File: config.mk
export PLATFORM = ihp-sg13g2
export DESIGN_NAME = addsub_issue_ctrl
export DESIGN_NICKNAME = d
export VERILOG_FILES = /design/src/rtl/addsub_pkg.sv /design/src/rtl/addsub_req_fifo.sv /design/src/rtl/addsub_issue_ctrl.sv
export SDC_FILE = /design/constraint.sdc
export NUM_CORES = 1
export LEC_CHECK = 0
export ABC_AREA = 1
export BUFFER_PORTS_ARGS = -buffer_cell sg13g2_buf_4
export CAP_MARGIN = 30
export CELL_PAD_IN_SITES_DETAIL_PLACEMENT = 1
export CELL_PAD_IN_SITES_GLOBAL_PLACEMENT = 1
export CORE_ASPECT_RATIO = 0.8
export CORE_MARGIN = 17
export CORE_UTILIZATION = 25
export CTS_BUF_LIST = sg13g2_buf_16
export CTS_CLUSTER_SIZE = 4
export DETAILED_ROUTE_END_ITERATION = 8
export HOLD_SLACK_MARGIN = 0.12
export PLACE_DENSITY = 0.46
export SLEW_MARGIN = 25
export SYNTH_ARGS = -nofsm -noshare
export SYNTH_HDL_FRONTEND = slang
export SYNTH_SLANG_ARGS = --single-unit
File: constraint.sdc
create_clock -name clk -period 1.4 [get_ports clk]
set_input_delay 0.28 -clock clk [delete_from_list [all_inputs] [get_ports clk]]
set_output_delay 0.28 -clock clk [all_outputs]
set_load 0.005 [all_outputs]
File: src/rtl/addsub_pkg.sv
// -----------------------------------------------------------------------------
// addsub_pkg
// Shared definitions for the add/sub issue controller:
//   - operation encoding (OP_ADD / OP_SUB)
//   - FSM state enum (IDLE, WAIT, RESP)
//   - request core struct {op, a, b}. The tag is appended in the top module
//     because its width is a module parameter.
//   - calc_flag(): carry / negative flag from the popped operands.
// -----------------------------------------------------------------------------
package addsub_pkg;

    localparam logic OP_ADD = 1'b0;
    localparam logic OP_SUB = 1'b1;

    typedef enum logic [1:0] {
        IDLE = 2'd0,
        WAIT = 2'd1,
        RESP = 2'd2
    } state_t;

    typedef struct packed {
        logic       op;
        logic [3:0] a;
        logic [3:0] b;
    } req_core_t;

    // The datapath cout is unusable, so the flag is rebuilt here in 5-bit
    // arithmetic: bit 4 of the sum for add, a<b (negative) for subtract.
    function automatic logic calc_flag(input logic op, input logic [3:0] a,
                                       input logic [3:0] b);
        logic [4:0] sum_s;
        logic       flag_s;
        sum_s = {1'b0, a} + {1'b0, b};
        if (op == OP_SUB) begin
            flag_s = (a < b);
        end else begin
            flag_s = sum_s[4];
        end
        return flag_s;
    endfunction

endpackage

File: src/rtl/addsub_req_fifo.sv
// -----------------------------------------------------------------------------
// addsub_req_fifo
// DEPTH-entry synchronous FIFO. Pointers carry one extra wrap bit so full and
// empty can be told apart. Both flags are registered, so a push into an empty
// FIFO is poppable from the next cycle only, and a pop never frees a slot for
// a push in the same cycle.
// Ports:
//   clk, rst_n   clock, asynchronous active-low reset
//   push, wdata  write request (ignored when full)
//   pop          read request (ignored when empty)
//   rdata        head entry, valid while !empty
//   full, empty  registered status flags
// -----------------------------------------------------------------------------
module addsub_req_fifo #(
    parameter int DEPTH = 4,
    parameter int W     = 13
) (
    input  logic         clk,
    input  logic         rst_n,
    input  logic         push,
    input  logic [W-1:0] wdata,
    input  logic         pop,
    output logic [W-1:0] rdata,
    output logic         full,
    output logic         empty
);

    localparam int AW = $clog2(DEPTH);
    localparam int PW = AW + 1;

    logic [PW-1:0] wr_ptr_r;
    logic [PW-1:0] rd_ptr_r;
    logic [PW-1:0] wr_ptr_nxt_s;
    logic [PW-1:0] rd_ptr_nxt_s;
    logic [W-1:0]  mem_r [DEPTH];
    logic          full_r;
    logic          empty_r;
    logic          push_ok_s;
    logic          pop_ok_s;

    assign push_ok_s = push && !full_r;
    assign pop_ok_s  = pop && !empty_r;
    assign rdata     = mem_r[rd_ptr_r[AW-1:0]];
    assign full      = full_r;
    assign empty     = empty_r;

    // Next pointer values after this cycle's push/pop
    always_comb begin
        wr_ptr_nxt_s = wr_ptr_r;
        rd_ptr_nxt_s = rd_ptr_r;
        if (push_ok_s) begin
            wr_ptr_nxt_s = wr_ptr_r + PW'(1);
        end else begin
            wr_ptr_nxt_s = wr_ptr_r;
        end
        if (pop_ok_s) begin
            rd_ptr_nxt_s = rd_ptr_r + PW'(1);
        end else begin
            rd_ptr_nxt_s = rd_ptr_r;
        end
    end

    // Pointers and registered flags
    always_ff @(posedge clk or negedge rst_n) begin
        if (!rst_n) begin
            wr_ptr_r <= {PW{1'b0}};
            rd_ptr_r <= {PW{1'b0}};
            full_r   <= 1'b0;
            empty_r  <= 1'b1;
        end else begin
            wr_ptr_r <= wr_ptr_nxt_s;
            rd_ptr_r <= rd_ptr_nxt_s;
            full_r   <= (wr_ptr_nxt_s[AW] != rd_ptr_nxt_s[AW]) &&
                        (wr_ptr_nxt_s[AW-1:0] == rd_ptr_nxt_s[AW-1:0]);
            empty_r  <= (wr_ptr_nxt_s == rd_ptr_nxt_s);
        end
    end

    // Storage array
    always_ff @(posedge clk or negedge rst_n) begin
        if (!rst_n) begin
            for (int i = 0; i < DEPTH; i++) begin
                mem_r[i] <= {W{1'b0}};
            end
        end else if (push_ok_s) begin
            mem_r[wr_ptr_r[AW-1:0]] <= wdata;
        end
    end

endmodule

File: src/rtl/addsub_issue_ctrl.sv
// -----------------------------------------------------------------------------
// addsub_issue_ctrl
// Front-end for the 4-bit combinational add/sub datapath. Requests are queued
// in addsub_req_fifo and issued one at a time. Each operation holds its
// operands on dp_m/dp_a/dp_b for DP_WAIT cycles, samples dp_s and returns it
// with a locally computed carry/negative flag on a valid/ready response port.
// Optional feature macro: ADDSUB_STATS_EN adds the stat_ops/stat_neg counters.
// Ports:
//   clk, rst_n                       clock, asynchronous active-low reset
//   req_valid/req_ready              request handshake (ready = FIFO not full)
//   req_op/req_a/req_b/req_tag       request payload (op: 0 add, 1 sub)
//   dp_m/dp_a/dp_b                   registered datapath drive
//   dp_s/dp_cout                     datapath result (dp_cout is ignored)
//   rsp_valid/rsp_ready              response handshake
//   rsp_s/rsp_flag/rsp_tag           response payload
//   busy                             operation in progress or requests queued
//   stat_ops/stat_neg                (ADDSUB_STATS_EN only) saturating counters
// -----------------------------------------------------------------------------
module addsub_issue_ctrl
    import addsub_pkg::*;
#(
    parameter int DEPTH   = 4,
    parameter int DP_WAIT = 1,
    parameter int TAG_W   = 4
) (
    input  logic             clk,
    input  logic             rst_n,
    input  logic             req_valid,
    output logic             req_ready,
    input  logic             req_op,
    input  logic [3:0]       req_a,
    input  logic [3:0]       req_b,
    input  logic [TAG_W-1:0] req_tag,
    output logic             dp_m,
    output logic [3:0]       dp_a,
    output logic [3:0]       dp_b,
    input  logic [3:0]       dp_s,
    input  logic             dp_cout,
    output logic             rsp_valid,
    input  logic             rsp_ready,
    output logic [3:0]       rsp_s,
    output logic             rsp_flag,
    output logic [TAG_W-1:0] rsp_tag,
    output logic             busy
`ifdef ADDSUB_STATS_EN
    ,
    output logic [7:0]       stat_ops,
    output logic [7:0]       stat_neg
`endif
);

    if (DP_WAIT < 1) begin : g_bad_dp_wait
        $error("addsub_issue_ctrl: DP_WAIT must be at least 1");
    end
    if ((DEPTH < 2) || ((DEPTH & (DEPTH - 1)) != 0)) begin : g_bad_depth
        $error("addsub_issue_ctrl: DEPTH must be a power of 2, >= 2");
    end

    typedef struct packed {
        req_core_t        core;
        logic [TAG_W-1:0] tag;
    } req_entry_t;

    localparam int                CW       = (DP_WAIT > 1) ? $clog2(DP_WAIT) : 1;
    localparam logic [CW-1:0]     CNT_LOAD = CW'(DP_WAIT - 1);

    state_t           state_r;
    state_t           state_nxt_s;
    req_entry_t       wr_entry_s;
    req_entry_t       head_s;
    logic             fifo_full_s;
    logic             fifo_empty_s;
    logic             pop_s;
    logic             capture_s;
    logic             retire_s;
    logic [CW-1:0]    cnt_r;
    logic             dp_m_r;
    logic [3:0]       dp_a_r;
    logic [3:0]       dp_b_r;
    logic             flag_r;
    logic [TAG_W-1:0] tag_r;
    logic             rsp_valid_r;
    logic [3:0]       rsp_s_r;
    logic             rsp_flag_r;
    logic [TAG_W-1:0] rsp_tag_r;
    logic             unused_cout_s;

    assign unused_cout_s   = dp_cout;
    assign wr_entry_s.core = '{op: req_op, a: req_a, b: req_b};
    assign wr_entry_s.tag  = req_tag;

    addsub_req_fifo #(
        .DEPTH (DEPTH),
        .W     ($bits(req_entry_t))
    ) u_fifo (
        .clk   (clk),
        .rst_n (rst_n),
        .push  (req_valid),
        .wdata (wr_entry_s),
        .pop   (pop_s),
        .rdata (head_s),
        .full  (fifo_full_s),
        .empty (fifo_empty_s)
    );

    assign req_ready = !fifo_full_s;
    assign dp_m      = dp_m_r;
    assign dp_a      = dp_a_r;
    assign dp_b      = dp_b_r;
    assign rsp_valid = rsp_valid_r;
    assign rsp_s     = rsp_s_r;
    assign rsp_flag  = rsp_flag_r;
    assign rsp_tag   = rsp_tag_r;
    assign busy      = (state_r != IDLE) || !fifo_empty_s;

    // FSM state register
    always_ff @(posedge clk or negedge rst_n) begin
        if (!rst_n) begin
            state_r <= IDLE;
        end else begin
            state_r <= state_nxt_s;
        end
    end

    // Next-state and issue/capture/retire strobes. On a response accept the
    // next request is popped in the same cycle, so there is no IDLE bubble.
    always_comb begin
        state_nxt_s = state_r;
        pop_s       = 1'b0;
        capture_s   = 1'b0;
        retire_s    = 1'b0;
        case (state_r)
            IDLE: begin
                if (!fifo_empty_s) begin
                    pop_s       = 1'b1;
                    state_nxt_s = WAIT;
                end else begin
                    state_nxt_s = IDLE;
                end
            end
            WAIT: begin
                if (cnt_r == {CW{1'b0}}) begin
                    capture_s   = 1'b1;
                    state_nxt_s = RESP;
                end else begin
                    state_nxt_s = WAIT;
                end
            end
            RESP: begin
                if (rsp_ready) begin
                    retire_s = 1'b1;
                    if (!fifo_empty_s) begin
                        pop_s       = 1'b1;
                        state_nxt_s = WAIT;
                    end else begin
                        state_nxt_s = IDLE;
                    end
                end else begin
                    state_nxt_s = RESP;
                end
            end
            default: begin
                state_nxt_s = IDLE;
            end
        endcase
    end

    // Operand issue: datapath drive, settle counter, flag and tag of the op
    // in flight. dp_* keep the last operands once the op completes.
    always_ff @(posedge clk or negedge rst_n) begin
        if (!rst_n) begin
            dp_m_r <= 1'b0;
            dp_a_r <= 4'd0;
            dp_b_r <= 4'd0;
            flag_r <= 1'b0;
            tag_r  <= {TAG_W{1'b0}};
            cnt_r  <= {CW{1'b0}};
        end else if (pop_s) begin
            dp_m_r <= head_s.core.op;
            dp_a_r <= head_s.core.a;
            dp_b_r <= head_s.core.b;
            flag_r <= calc_flag(head_s.core.op, head_s.core.a, head_s.core.b);
            tag_r  <= head_s.tag;
            cnt_r  <= CNT_LOAD;
        end else if ((state_r == WAIT) && (cnt_r != {CW{1'b0}})) begin
            cnt_r <= cnt_r - CW'(1);
        end
    end

    // Response registers: loaded once per op, held until accepted
    always_ff @(posedge clk or negedge rst_n) begin
        if (!rst_n) begin
            rsp_valid_r <= 1'b0;
            rsp_s_r     <= 4'd0;
            rsp_flag_r  <= 1'b0;
            rsp_tag_r   <= {TAG_W{1'b0}};
        end else if (capture_s) begin
            rsp_valid_r <= 1'b1;
            rsp_s_r     <= dp_s;
            rsp_flag_r  <= flag_r;
            rsp_tag_r   <= tag_r;
        end else if (retire_s) begin
            rsp_valid_r <= 1'b0;
        end
    end

`ifdef ADDSUB_STATS_EN
    logic [7:0] stat_ops_r;
    logic [7:0] stat_neg_r;

    assign stat_ops = stat_ops_r;
    assign stat_neg = stat_neg_r;

    // Saturating counters of accepted responses and negative sub results.
    // dp_m_r still holds the retiring op's mode at the accept edge.
    always_ff @(posedge clk or negedge rst_n) begin
        if (!rst_n) begin
            stat_ops_r <= 8'd0;
            stat_neg_r <= 8'd0;
        end else if (retire_s) begin
            if (stat_ops_r != 8'hFF) begin
                stat_ops_r <= stat_ops_r + 8'd1;
            end
            if ((dp_m_r == OP_SUB) && rsp_flag_r && (stat_neg_r != 8'hFF)) begin
                stat_neg_r <= stat_neg_r + 8'd1;
            end
        end
    end
`endif

endmodule

### Word level (Yosys, flattened, before mapping)

Cells that the tools add are included.

* register bits: 87
* bits of input ports: 22
* output and inout port bits: 21
* logic and storage cells: 70

* add/sub/neg operators: 4
* magnitude comparators: 4
* equal/unequal tests: 5
* mux-type cells: 24
* bitwise operators: 2
* reduce and logical (&&, ||, !) cells: 12

Operator list (count)
* 52-bit bitwise mux: 1
* 13-bit two-way mux: 3
* 13-bit binary-select mux with 2-bit select: 1
* 13-bit demux with 2-bit select: 1
* 1-bit two-way mux: 12
* 3-bit by 1-bit adder with 3-bit output, second input constant: 2
* 3-bit >= comparator, second input constant: 2
* 3-bit two-way mux: 2
* 2-bit inverter with 3-bit output: 2
* 2-bit one-hot mux with 3 select lines: 1
* 2-bit nonzero test: 3
* 4-bit by 4-bit adder with 5-bit output: 1
* 1-bit logical AND: 5
* 4-bit less-than comparator: 1
* 2-bit two-way mux: 2
* 3-bit == test: 1
* 3-bit by 1-bit less-than comparator with 1-bit output, second input constant: 1
* 2-bit by 1-bit == test with 1-bit output, second input constant: 1
* 2-bit == test: 1
* 2-bit == test, second input constant: 1
* 1-bit logical NOT: 2
* 2-bit logical NOT: 1
* 1-bit one-hot mux with 2 select lines: 1
* 1-bit logical OR: 1
* 2 further kinds: 2

### Logic depth before layout (Yosys ltp)

Gate-level depths: netlist (run 1).

* depth after elaboration: 7
* mapped depth: 14
* mapped depth without buffers: 13

### By module

Synthesis (run 1) repeated with hierarchy kept, for this count alone.

* cell total of the unflattened synthesis: 417
* area, all modules: 7113.7 um^2

By module, submodules not included
* addsub_req_fifo: instances 1, cells an instance 293, area each 4945.6 um^2, sequential area each 2939.3 um^2
* addsub_issue_ctrl: instances 1, cells an instance 124, area each 2168.2 um^2, sequential area each 1322.7 um^2

### Worst setup path before layout (run 1)

OpenSTA, ideal clock, no wires.

* kind: reg2reg
* start point: register u_fifo.rd_ptr_r[0]
* end point: register flag_r
* library setup time: 0.119 ns
* data arrival time: 0.924 ns
* required time: 1.281 ns
* slack: 0.357 ns
* stages on the path, launching flop included: 13
* buffers on the path: 2
* period minus slack after synthesis: 1.043 ns
* cells stage by stage: dfrbpq_1 buf_8 buf_8 nand3_1 nand2_1 nor2_2 nand2_1 a21oi_1 nand2_1 nand2_1 nand2_1 nand2_1 nand2_1

* longest elaborated chain between the ends: 6
* elaborated cells on any way between the ends: 7
* those cells by class: add/sub (1); order compare (1); mux (4); bitwise (1)

RTL lines
* start: declaration: line addsub_req_fifo.sv:32 `logic [PW-1:0] rd_ptr_r;`
* start signal: assignment: line addsub_req_fifo.sv:67 `rd_ptr_r <= {PW{1'b0}};`
* start signal: assignment: line addsub_req_fifo.sv:72 `rd_ptr_r <= rd_ptr_nxt_s;`
* 2-bit inverter with 3-bit output (not written as such) *: line addsub_req_fifo.sv:43 `assign rdata = mem_r[rd_ptr_r[AW-1:0]];`
* 13-bit binary-select mux with 2-bit select *: line addsub_req_fifo.sv:43
* 13-bit two-way mux (not written as such) * (2 in series): line addsub_req_fifo.sv:43
* 4-bit by 4-bit adder with 5-bit output or 4-bit less-than comparator (tied branches): line addsub_pkg.sv:33, addsub_pkg.sv:35
* 1-bit two-way mux *: line addsub_pkg.sv:34 `if (op == OP_SUB) begin`
* end signal: assignment: line addsub_issue_ctrl.sv:182 `flag_r <= calc_flag(head_s.core.op, head_s.core.a, head_s.core.b);`
* end: declaration: line addsub_issue_ctrl.sv:80 `logic flag_r;`

Every way passes the cells marked *; elsewhere a longest branch is shown, timed or not. The select of a mux whose other input is x is not followed.
A chain may end at the register's enable or synchronous reset.

### Worst setup path in the final report (run 1)

Ends and elaborated chain as after synthesis.

==> results of run 1 <==
[critical path: stages (launching register included)]
cell and delay [ps]:
dfrbpq_1 220, buf_8 110, buf_2 100, nor2_1 90
nor3_1 60, nor2_1 140, nand2_1 100, a21oi_1 80
nand2_1 60, nand2_1 40, nand2_1 40, nand2_1 40
nand2_1 40
[cells in the mapped netlist (all sizes together)]
cell type / instances / area [µm²]
a21o: 1 / 12.7
a21oi: 16 / 151
a221oi: 1 / 14.5
a22oi: 5 / 54.2
and2: 1 / 9.07
and3: 4 / 50.8
buf: 18 / 234
dfrbpq: 87 / 4260
inv: 32 / 198
mux2: 7 / 127
nand2: 108 / 806
nand2b: 14 / 127
nand3: 13 / 118
nor2: 51 / 388
nor2b: 17 / 161
nor3: 6 / 54.4
o21ai: 58 / 526
or3: 1 / 12.7
xnor2: 6 / 87.1
xor2: 1 / 14.5
[through the flow]
step	utilization [%]	worst slack, ps	hold WS [ps]	instance area (µm²)
after floorplan	-	357	263	7410
after global placement	28.6	100	273	8300
after detailed placement	28.6	108	279	8300
after CTS	31.4	102	199	9120
after global routing	31.5	12.5	209	9150
final	31.5	160	223	9150
[kinds of logic (layout without fill, tap and decap cells)]
family | count (synthesis) | after routing | share of synthesized area [%]
and+or+nand+nor | 215 | 215 | 23.3
DFF | 87 | 87 | 57.5
AOI/OAI and AO/OA | 81 | 81 | 10.2
buffers and inverters | 50 | 161 | 5.83
xor gates and xnor gates | 7 | 7 | 1.37
muxes | 7 | 7 | 1.71
[timing repair]
action	CTS	global route
setup endpoints to repair	0	1
hold buffers	0	0
setup buffers	0	3
resized for setup	0	3
[worst max-delay path by stage]
stage	startpoint	endpoint	cells past startpoint	slack [ps]
2_1_floorplan	u_fifo.rd_ptr_r[0]$_DFF_PN0_	flag_r$_DFFE_PN0P_	12	360
3_3_place_gp	u_fifo.rd_ptr_r[0]$_DFF_PN0_	flag_r$_DFFE_PN0P_	11	100
3_5_place_dp	u_fifo.rd_ptr_r[1]$_DFF_PN0_	flag_r$_DFFE_PN0P_	10	110
4_1_cts	u_fifo.rd_ptr_r[1]$_DFF_PN0_	flag_r$_DFFE_PN0P_	10	100
5_1_grt	u_fifo.rd_ptr_r[0]$_DFF_PN0_	flag_r$_DFFE_PN0P_	14	10
6_report	u_fifo.rd_ptr_r[0]$_DFF_PN0_	flag_r$_DFFE_PN0P_	12	160
[sequential cells by signal (all words and copies together) (netlist names)]
signal           cells
tag_r                4
rsp_flag             1
u_fifo.mem_r        52
rsp_valid            1
rsp_s                4
u_fifo.rd_ptr_r      3
state_r              2
dp_a                 4
flag_r               1
dp_b                 4
u_fifo.empty         1
u_fifo.full          1
u_fifo.wr_ptr_r      3
rsp_tag              4
dp_m                 1
cnt_r                1
[power groups by stage]
stage	Combinational, mW	Sequential, mW	Clock, mW
after detailed placement	3.44	5.45	0
final	3.39	5.41	2.58
after global routing	3.89	5.52	2.72
after global placement	3.40	5.44	0
after floorplan	2.26	5.30	0
after CTS	3.47	5.44	2.63
[final cells by class]
type / count / area [µm²]
Fill cell: 2070 / 19900
Sequential cell: 87 / 4260
Multi-Input combinational cell: 310 / 2720
Timing Repair Buffer: 103 / 1150
Clock buffer: 17 / 771
Inverter: 32 / 198
Clock inverter: 9 / 49.0
[layer usage]
metal / routed length (µm) / track usage, % / share of wire [%] / vias up
Metal5: 0 / 0 / 0 / -
Metal1: - / - / - / 1723
Metal4: 62 / 0 / 0.40 / 0
Metal3: 8120 / 9.51 / 52 / 8
Metal2: 7490 / 11.0 / 48 / 1451
==> flow_summary_export.csv, run 1 <==
group,metric,value,unit
run_status,run_status,"finished with violations",
run_status,violated_checks,"fanout limit",
timing,tightestPinTransition,264,ps
pwr,swShare,27.1,%
timing,setup_repair_after_global_routing_missed_its_margin,"no",
final_layout,fin_cells,558,
floorplanning,core_area,29000,µm²
pwr,p_int,8.30,mW
hold_path,hold_path_class,"in2reg",
job,drv_cap,0,
placement,place.detailed.instances,529,
setup_path,path_max_fanout,5,
setup_path,worst_ep_arrival_time,1340,ps
pwr,power_per_cell_area,1240,nW/µm²
pwr,p_seq_share,47.5,%
final_layout,insertedDiodeCount,0,
synthesis,synth.yosys.warnings,1,
grt,grt_max_degree,17,
final_layout,areaGrowthSynthToFinish,23.5,%
setup_path,crit_path_end_kind,"flop",
drt,vias_per_cell,5.70,
drt,routed_via_count,3182,
setup_path,worst-endpoint-required,1500,ps
drt,wirelength_per_cell,28.1,µm
floorplanning,die-height,188,µm
final_layout,mostFrequentLayoutCells,"nand2_1, dfrbpq_1, o21ai_1",
final_layout,design.final.nets,573,
grt,grt_first_pass_wirelength,24400,µm
clock_network,cts-htree-levels,4,
drt,drcViolationCount,0,
hold_path,hold_path_end,"state_r[1]$_DFF_PN0_",
timing,slew_headroom,89.5,%
clock_network,cts_buffer_depth,2,
clock_network,cts_tree,"done",
synthesis,netlist_area,7410,µm²
pwr,power.ir.vdd_worst,32.1,mV
setup_path,reg2reg_setup_slack,160,ps
grt,antenna_violations_before_repair,0,
hold_path,worst_hold_path.num_cells,2,
pwr,power.clock.fraction,22.7,%
clock_network,clkLatencyLatePin,220,ps
floorplanning,placement_rows,40,
floorplanning,die-width,226,µm
floorplanning,n_tap_cell,0,
grt,grt_remaining_overflow,0,
clock_network,root_buffer,"buf_16",
placement,buffers_on_ports,41,
timing,timing_hold_violations_final,0,
pwr,netsw,3.08,mW
synthesis,syn_nets,469,
synthesis,synthesis.instances,447,
synthesis,synthesis.area_per_instance,16.6,µm²
pwr,p_leak,1260,nW
timing,maxClockFrequency,0.807,GHz
setup_path,worst_r2r_endpoint,"flag_r$_DFFE_PN0P_",
floorplanning,floorplan.die_area,42600,µm²
timing,setup-tns-final,0,ps
hold_path,hold_start,"rsp_ready",
pwr,relative_contribution_of_combinational_cells_to_total_power,29.8,%
timing,layout_worst_path_cycle_share,88.6,%
clock_network,clk_pin_slew,20,ps
setup_path,timing.critical_path.from_type,"flop",
final_layout,drive_gt1_share,17.4,%
grt,first_global_vias,3645,
timing,slew_viol_final,0,
synthesis,yosys_register_bits,87,
drt,drt_first_iter_violations,103,
grt,grtUsageTotal,5.10,%
setup_path,critPathKind,"reg2reg",
timing,worst_case_clock_skew,4.16,ps
drt,first_pass_iters,4,
setup_path,worstRegToRegCells,12,
final_layout,layout_commonest_cell,"nand2_1",
pwr,p_total,11.4,mW
synthesis,synth_seq_area_share,57.5,%
placement,detailedPlacementHpwl,12300,µm
drt,antenna_left,0,
timing,finalSetupViolCount,0,
floorplanning,start_util,25.5,%
synthesis,synth_cell_type_count,31,
timing,min_period,1240,ps
clock_network,cts_made_buffers,17,
timing,fanout_violations,1,
drt,route.final.wire_length,15700,µm
placement,gpl.final_weighted_congestion,0.453,
setup_path,rr_startpoint,"u_fifo.rd_ptr_r[0]$_DFF_PN0_",
floorplanning,io_pins,43,
clock_network,cts.sinks,87,
(Power assumes the default switching activity.)
==> run 2: changes to the inputs <==
- BUFFER_PORTS_ARGS: -buffer_cell sg13g2_buf_4 -> -buffer_cell sg13g2_buf_2
==> run 2 against run 1 <==
The run still ends with fanout limit unresolved. Flip-flop and latch count did not move. Maximum frequency fell by 1.7%. Combinational power down 5%. Cell count rose by 0.18%. Sequential share of layout area up 1.1 points. Via count is 1.0% higher. Critical path type unchanged. Critical endpoint unchanged. Largest power group unchanged.
==> flow_summary_export.csv, run 2 (synthesized netlist as in run 1, its figures left out) <==
group,metric,value,unit
drt,first_pass_iters,4,
pwr,power_per_cell_area,1250,nW/µm²
setup_path,crit_family,"simple AND/OR/NAND/NOR gates",
setup_path,timing.critical_path.mode_cell,"nand2_1",
clock_network,cts_buffer_depth,2,
grt,grtUsageTotal,5.14,%
timing,slew_headroom,90.5,%
run_status,run_status,"finished with violations",
timing,slew_viol_final,0,
pwr,p_leak,1270,nW
setup_path,crit_path_top_delay_cell,"dfrbpq_2",
drt,routed_via_count,3214,
clock_network,postCtsHoldBufs,0,
final_layout,drive_gt1_share,17.0,%
final_layout,layout_commonest_cell,"nand2_1",
final_layout,fin_cells,559,
grt,antenna_violations_before_repair,0,
clock_network,cts_tree,"done",
final_layout,final_core_util,30.8,%
final_layout,areaGrowthSynthToFinish,20.5,%
clock_network,root_buffer,"buf_16",
timing,worst_case_clock_skew,16.4,ps
grt,grt_max_degree,17,
job,drv_cap,0,
setup_path,worst_ep_arrival_time,1370,ps
final_layout,design.final.nets,574,
setup_path,critPathMaxStageDelay,240,ps
floorplanning,io_pins,43,
clock_network,postCtsSetupBuffers,0,
timing,maxClockFrequency,0.793,GHz
timing,fanout_violations,1,
drt,route.final.wire_length,15500,µm
timing,setup_repair_after_global_routing_missed_its_margin,"no",
run_status,violated_checks,"fanout limit",
grt,first_global_vias,3636,
pwr,p_total,11.2,mW
pwr,swShare,27.2,%
floorplanning,die-width,226,µm
pwr,power.ir.vdd_worst,14.5,mV
setup_path,crit_path_end_kind,"flop",
timing,timing_hold_violations_final,0,
pwr,relative_contribution_of_combinational_cells_to_total_power,28.8,%
final_layout,mostFrequentLayoutCells,"nand2_1, dfrbpq_1, o21ai_1",
grt,grt_remaining_overflow,0,
floorplanning,placement_rows,40,
floorplanning,die-height,188,µm
pwr,p_seq_share,48.1,%
setup_path,cp_cell_sequence,"buf_2, buf_1, nor2_1, nor2_1, nand2b_1, nand2_1, nand2_1, a21oi_1, nand2_1, nand2_1, nand2_1, nand2_1, nand2_1",
clock_network,cts-htree-levels,4,
floorplanning,core_area,29000,µm²
drt,drcViolationCount,0,
placement,place.detailed.instances,533,
placement,gpl.final_weighted_congestion,0.453,
setup_path,timing.critical_path.from_type,"flop",
pwr,p_int,8.15,mW
drt,drt_first_iter_violations,65,
setup_path,path_max_fanout,7,
drt,vias_per_cell,5.75,
setup_path,worst-endpoint-required,1510,ps
timing,tightestPinTransition,239,ps
placement,detailedPlacementHpwl,12200,µm
final_layout,flip_flop_count_of_the_largest_register_after_layout,52,
timing,worst_hold_slack,216,ps
clock_network,cts.sinks,87,
drt,antenna_left,0,
hold_path,hold_path_class,"in2reg",
setup_path,critPathKind,"reg2reg",
setup_path,cp_num_buf_inv,2,
final_layout,insertedDiodeCount,0,
timing,setup-tns-final,0,ps
timing,finalSetupViolCount,0,
timing,layout_worst_path_cycle_share,90.1,%
clock_network,clk_pin_slew,20,ps
clock_network,cts_made_buffers,17,
floorplanning,n_tap_cell,0,
placement,buffers_on_ports,41,
floorplanning,start_util,25.5,%
final_layout,register_name_with_the_most_flops,"u_fifo.mem_r",
floorplanning,floorplan.die_area,42600,µm²
grt,grt_first_pass_wirelength,24400,µm
pwr,power.clock.fraction,23.0,%
drt,wirelength_per_cell,27.7,µm
clock_network,clkLatencyLatePin,230,ps
pwr,netsw,3.04,mW
timing,min_period,1260,ps
==> run 2: changes by cell type in the layout (fill, tap and decap cells not counted), sizes merged <==
cell / previous run / this run
buf: 120 / 121
==> run 2: through the flow <==
step	area [µm²]	setup slack, ps
after floorplan	7410	357
after global placement	8100	113
after detailed placement	8100	83.9
after CTS	8930	73.4
after global routing	8930	19.1
final	8930	138
==> run 2: path summary, 6_finish.rpt <==
check | from | end | slack (ps) | depth (start not counted)
min reg2reg | u_fifo.mem_r[18]$_DFFE_PN0P_ | u_fifo.mem_r[18]$_DFFE_PN0P_ | 290 | 2
max in group asynchronous | rst_n | rsp_valid$_DFFE_PN0P_ | 690 | 3
min in group asynchronous | rst_n | u_fifo.mem_r[22]$_DFFE_PN0P_ | 320 | 1
max | u_fifo.rd_ptr_r[0]$_DFF_PN0_ | flag_r$_DFFE_PN0P_ | 140 | 13
min | rsp_ready | state_r[1]$_DFF_PN0_ | 220 | 2
max reg2reg | u_fifo.rd_ptr_r[0]$_DFF_PN0_ | flag_r$_DFFE_PN0P_ | 140 | 13
==> run 2: layer usage <==
| metal | routed length, µm | up-vias | GRT usage, % |
|---|---|---|---|
| Metal5 | 0 | - | 0 |
| Metal4 | 48 | 0 | 0 |
| Metal2 | 7340 | 1474 | 10.9 |
| Metal3 | 8070 | 8 | 9.70 |
| Metal1 | - | 1732 | - |
==> run 2: power groups by stage <==
stage / Clock [mW] / Sequential, mW / Combinational [mW]
after CTS: 2.64 / 5.41 / 3.34
final: 2.58 / 5.38 / 3.23
after floorplan: 0 / 5.30 / 2.26
after global routing: 2.74 / 5.49 / 3.75
after detailed placement: 0 / 5.43 / 3.32
after global placement: 0 / 5.42 / 3.27
==> run 2: area by class of cell <==
class | instances | area [µm²]
fill | 2073 | 20100
sequential | 87 | 4260
multi-input combinational | 310 | 2710
timing repair buffer | 104 | 931
clock buffer | 17 | 771
inverter | 32 | 198
clock inverter | 9 | 49.0
==> run 2: repair_timing <==
action / 4_1_cts / 5_1_grt
setup endpoints to repair: 0 / 1
gates resized for setup: 0 / 1
endpoints found under the hold margin: 0 / 0
==> run 3: changes to the inputs <==
- PLACE_DENSITY: 0.46 -> 0.57
- RECOVER_POWER: unset -> 50
==> run 3 against run 2 <==
The run still ends with fanout limit unresolved. Global-route usage is 0.39 points lower. Sequential share of layout area is 0.89 points higher. Via count shrank 1.2%. Flip-flop and latch count did not move. Hold slack improved by 13 ps. First-iteration DRC count rose by 66%. Clock skew decreased by 11 ps. Sequential power about the same. Largest cell class unchanged. Total power is 1.2% lower. Design area down 1.8%.
==> flow_summary_export.csv, run 3 (synthesized netlist as in run 1, its figures left out) <==
group,metric,value,unit
placement,buffers_on_ports,41,
setup_path,crit_end,"flag_r$_DFFE_PN0P_",
timing,slew_viol_final,0,
timing,setup-tns-final,0,ps
setup_path,worst_ep_arrival_time,1310,ps
drt,antenna_left,0,
timing,finalSetupViolCount,0,
setup_path,crit_path_end_kind,"flop",
setup_path,worstRegToRegCells,14,
job,drv_cap,0,
drt,drcViolationCount,0,
final_layout,register_name_with_the_most_flops,"u_fifo.mem_r",
clock_network,clkLatencyLatePin,220,ps
pwr,power.ir.vdd_worst,10.3,mV
final_layout,areaGrowthSynthToFinish,18.3,%
timing,min_period,1220,ps
floorplanning,die-width,226,µm
timing,timing_hold_violations_final,0,
setup_path,reg2reg_setup_slack,180,ps
final_layout,design.final.nets,564,
grt,grt_remaining_overflow,0,
setup_path,timing.critical_path.mode_cell,"nand2_1",
final_layout,layout_commonest_cell,"nand2_1",
grt,grtUsageTotal,4.75,%
drt,drt_first_iter_violations,108,
grt,antenna_violations_before_repair,0,
clock_network,cts_made_buffers,17,
setup_path,cp_cell_sequence,"buf_4, buf_1, nor2_1, nor2_1, nand2_1, nand2_1, nor2_1, nor2_1, nand2_1, nand2_1, nand2_1, nand2_1, nand2_1, nand2_1",
pwr,power_per_cell_area,1260,nW/µm²
timing,slew_headroom,88.4,%
floorplanning,n_tap_cell,0,
timing,post_route_worst_setup_slack,182,ps
grt,first_global_vias,3494,
final_layout,flip_flop_count_of_the_largest_register_after_layout,52,
floorplanning,die-height,188,µm
clock_network,cts_tree,"done",
grt,grt_max_degree,17,
grt,grt_first_pass_wirelength,23200,µm
clock_network,root_buffer,"buf_16",
hold_path,worst_hold_path.num_cells,2,
setup_path,critPathKind,"reg2reg",
floorplanning,placement_rows,40,
clock_network,cts-htree-levels,4,
drt,vias_per_cell,5.79,
drt,routed_via_count,3177,
grt,metal3_usage,8.76,%
final_layout,drive_gt1_share,12.2,%
setup_path,timing.critical_path.from_type,"flop",
drt,first_pass_iters,4,
timing,setup_repair_after_global_routing_missed_its_margin,"no",
pwr,p_total,11.1,mW
run_status,violated_checks,"fanout limit",
drt,route.final.wire_length,14700,µm
clock_network,clk_pin_slew,20,ps
timing,fanout_violations,1,
clock_network,cts.sinks,87,
final_layout,mostFrequentLayoutCells,"nand2_1, dfrbpq_1, buf_1",
floorplanning,start_util,25.5,%
clock_network,cts_buffer_depth,2,
timing,layout_worst_path_cycle_share,87.0,%
setup_path,path_max_fanout,7,
timing,worst_case_clock_skew,5.88,ps
setup_path,cp-startpoint,"u_fifo.rd_ptr_r[0]$_DFF_PN0_",
pwr,p_leak,1270,nW
final_layout,final_core_util,30.2,%
floorplanning,io_pins,43,
setup_path,worst-endpoint-required,1500,ps
grt,grt_use_metal2,10.3,%
floorplanning,floorplan.die_area,42600,µm²
clock_network,postCtsHoldBufs,0,
grt,global_route.peak_usage_layer,"Metal2",
placement,dp_slack,89.1,ps
drt,wirelength_per_cell,26.8,µm
timing,worst_hold_slack,229,ps
timing,maxClockFrequency,0.821,GHz
grt,use_metal4,0,%
floorplanning,core_area,29000,µm²
placement,detailedPlacementHpwl,11500,µm
setup_path,critPathMaxStageDelay,230,ps
setup_path,rr_startpoint,"u_fifo.rd_ptr_r[0]$_DFF_PN0_",
placement,gpl.final_weighted_congestion,0.452,
final_layout,insertedDiodeCount,0,
hold_path,hold_path_class,"in2reg",
setup_path,worst_r2r_endpoint,"flag_r$_DFFE_PN0P_",
timing,tightestPinTransition,290,ps
run_status,run_status,"finished with violations",
setup_path,crit_path_top_delay_cell,"dfrbpq_2",
[run 3: cell types whose count changed in the layout (fill, tap and decap cells not counted)]
cell	change
nor2_2	-1
buf_4	-1
buf_2	-25
dfrbpq_1	-1
nor2_1	+1
buf_1	+18
buf_8	-2
dfrbpq_2	+1
[run 3: metal layers]
metal / share of wire [%] / wire length [µm] / vias up
Metal1: - / - / 1706
Metal4: 0.26 / 38 / 0
Metal2: 49 / 7170 / 1459
Metal3: 51 / 7490 / 12
Metal5: 0 / 0 / -
[run 3: what timing repair did]
item / in CTS / in global routing
setup buffers: 0 / 3
setup endpoints to repair: 0 / 1
resized for setup: 0 / 3
[run 3: through the flow]
step,area [µm²],cells
6_report,8770,549
5_1_grt,8770,549
4_1_cts,8780,546
3_5_place_dp,7960,520
3_3_place_gp,7960,520
2_1_floorplan,7410,447
[run 3: layout make-up]
cell class | instances | area, µm²
fillers | 2099 | 20300
flip-flops and latches | 87 | 4270
multi-input cells | 310 | 2710
repair buffers | 94 | 773
clock buffers | 17 | 771
inverters | 32 | 198
clock inverters | 9 | 49.0
[run 3: how the worst min path moves through the flow]
stage	from	to	slack (ps)
floorplan	cnt_r$_DFFE_PN0P_	cnt_r$_DFFE_PN0P_	260
global placement	cnt_r$_DFFE_PN0P_	cnt_r$_DFFE_PN0P_	270
detailed placement	u_fifo.mem_r[26]$_DFFE_PN0P_	u_fifo.mem_r[26]$_DFFE_PN0P_	280
CTS	rsp_ready	state_r[1]$_DFF_PN0_	210
global route	rsp_ready	state_r[1]$_DFF_PN0_	220
finish	rsp_ready	state_r[1]$_DFF_PN0_	230
[run 3: report_power, final]
group / switching [mW] / internal [mW] / total [mW]
logic: 1.77 / 1.32 / 3.09
clock network: 0.790 / 1.77 / 2.56
registers: 0.428 / 4.98 / 5.41
total: 2.99 / 8.07 / 11.1
[run 3: critical path, delay by kind of cell (launching register included)]
family | cells | cell delay, ps
and+or+nand+nor | 12 | 620
DFF | 1 | 230
buffers and inverters | 2 | 250
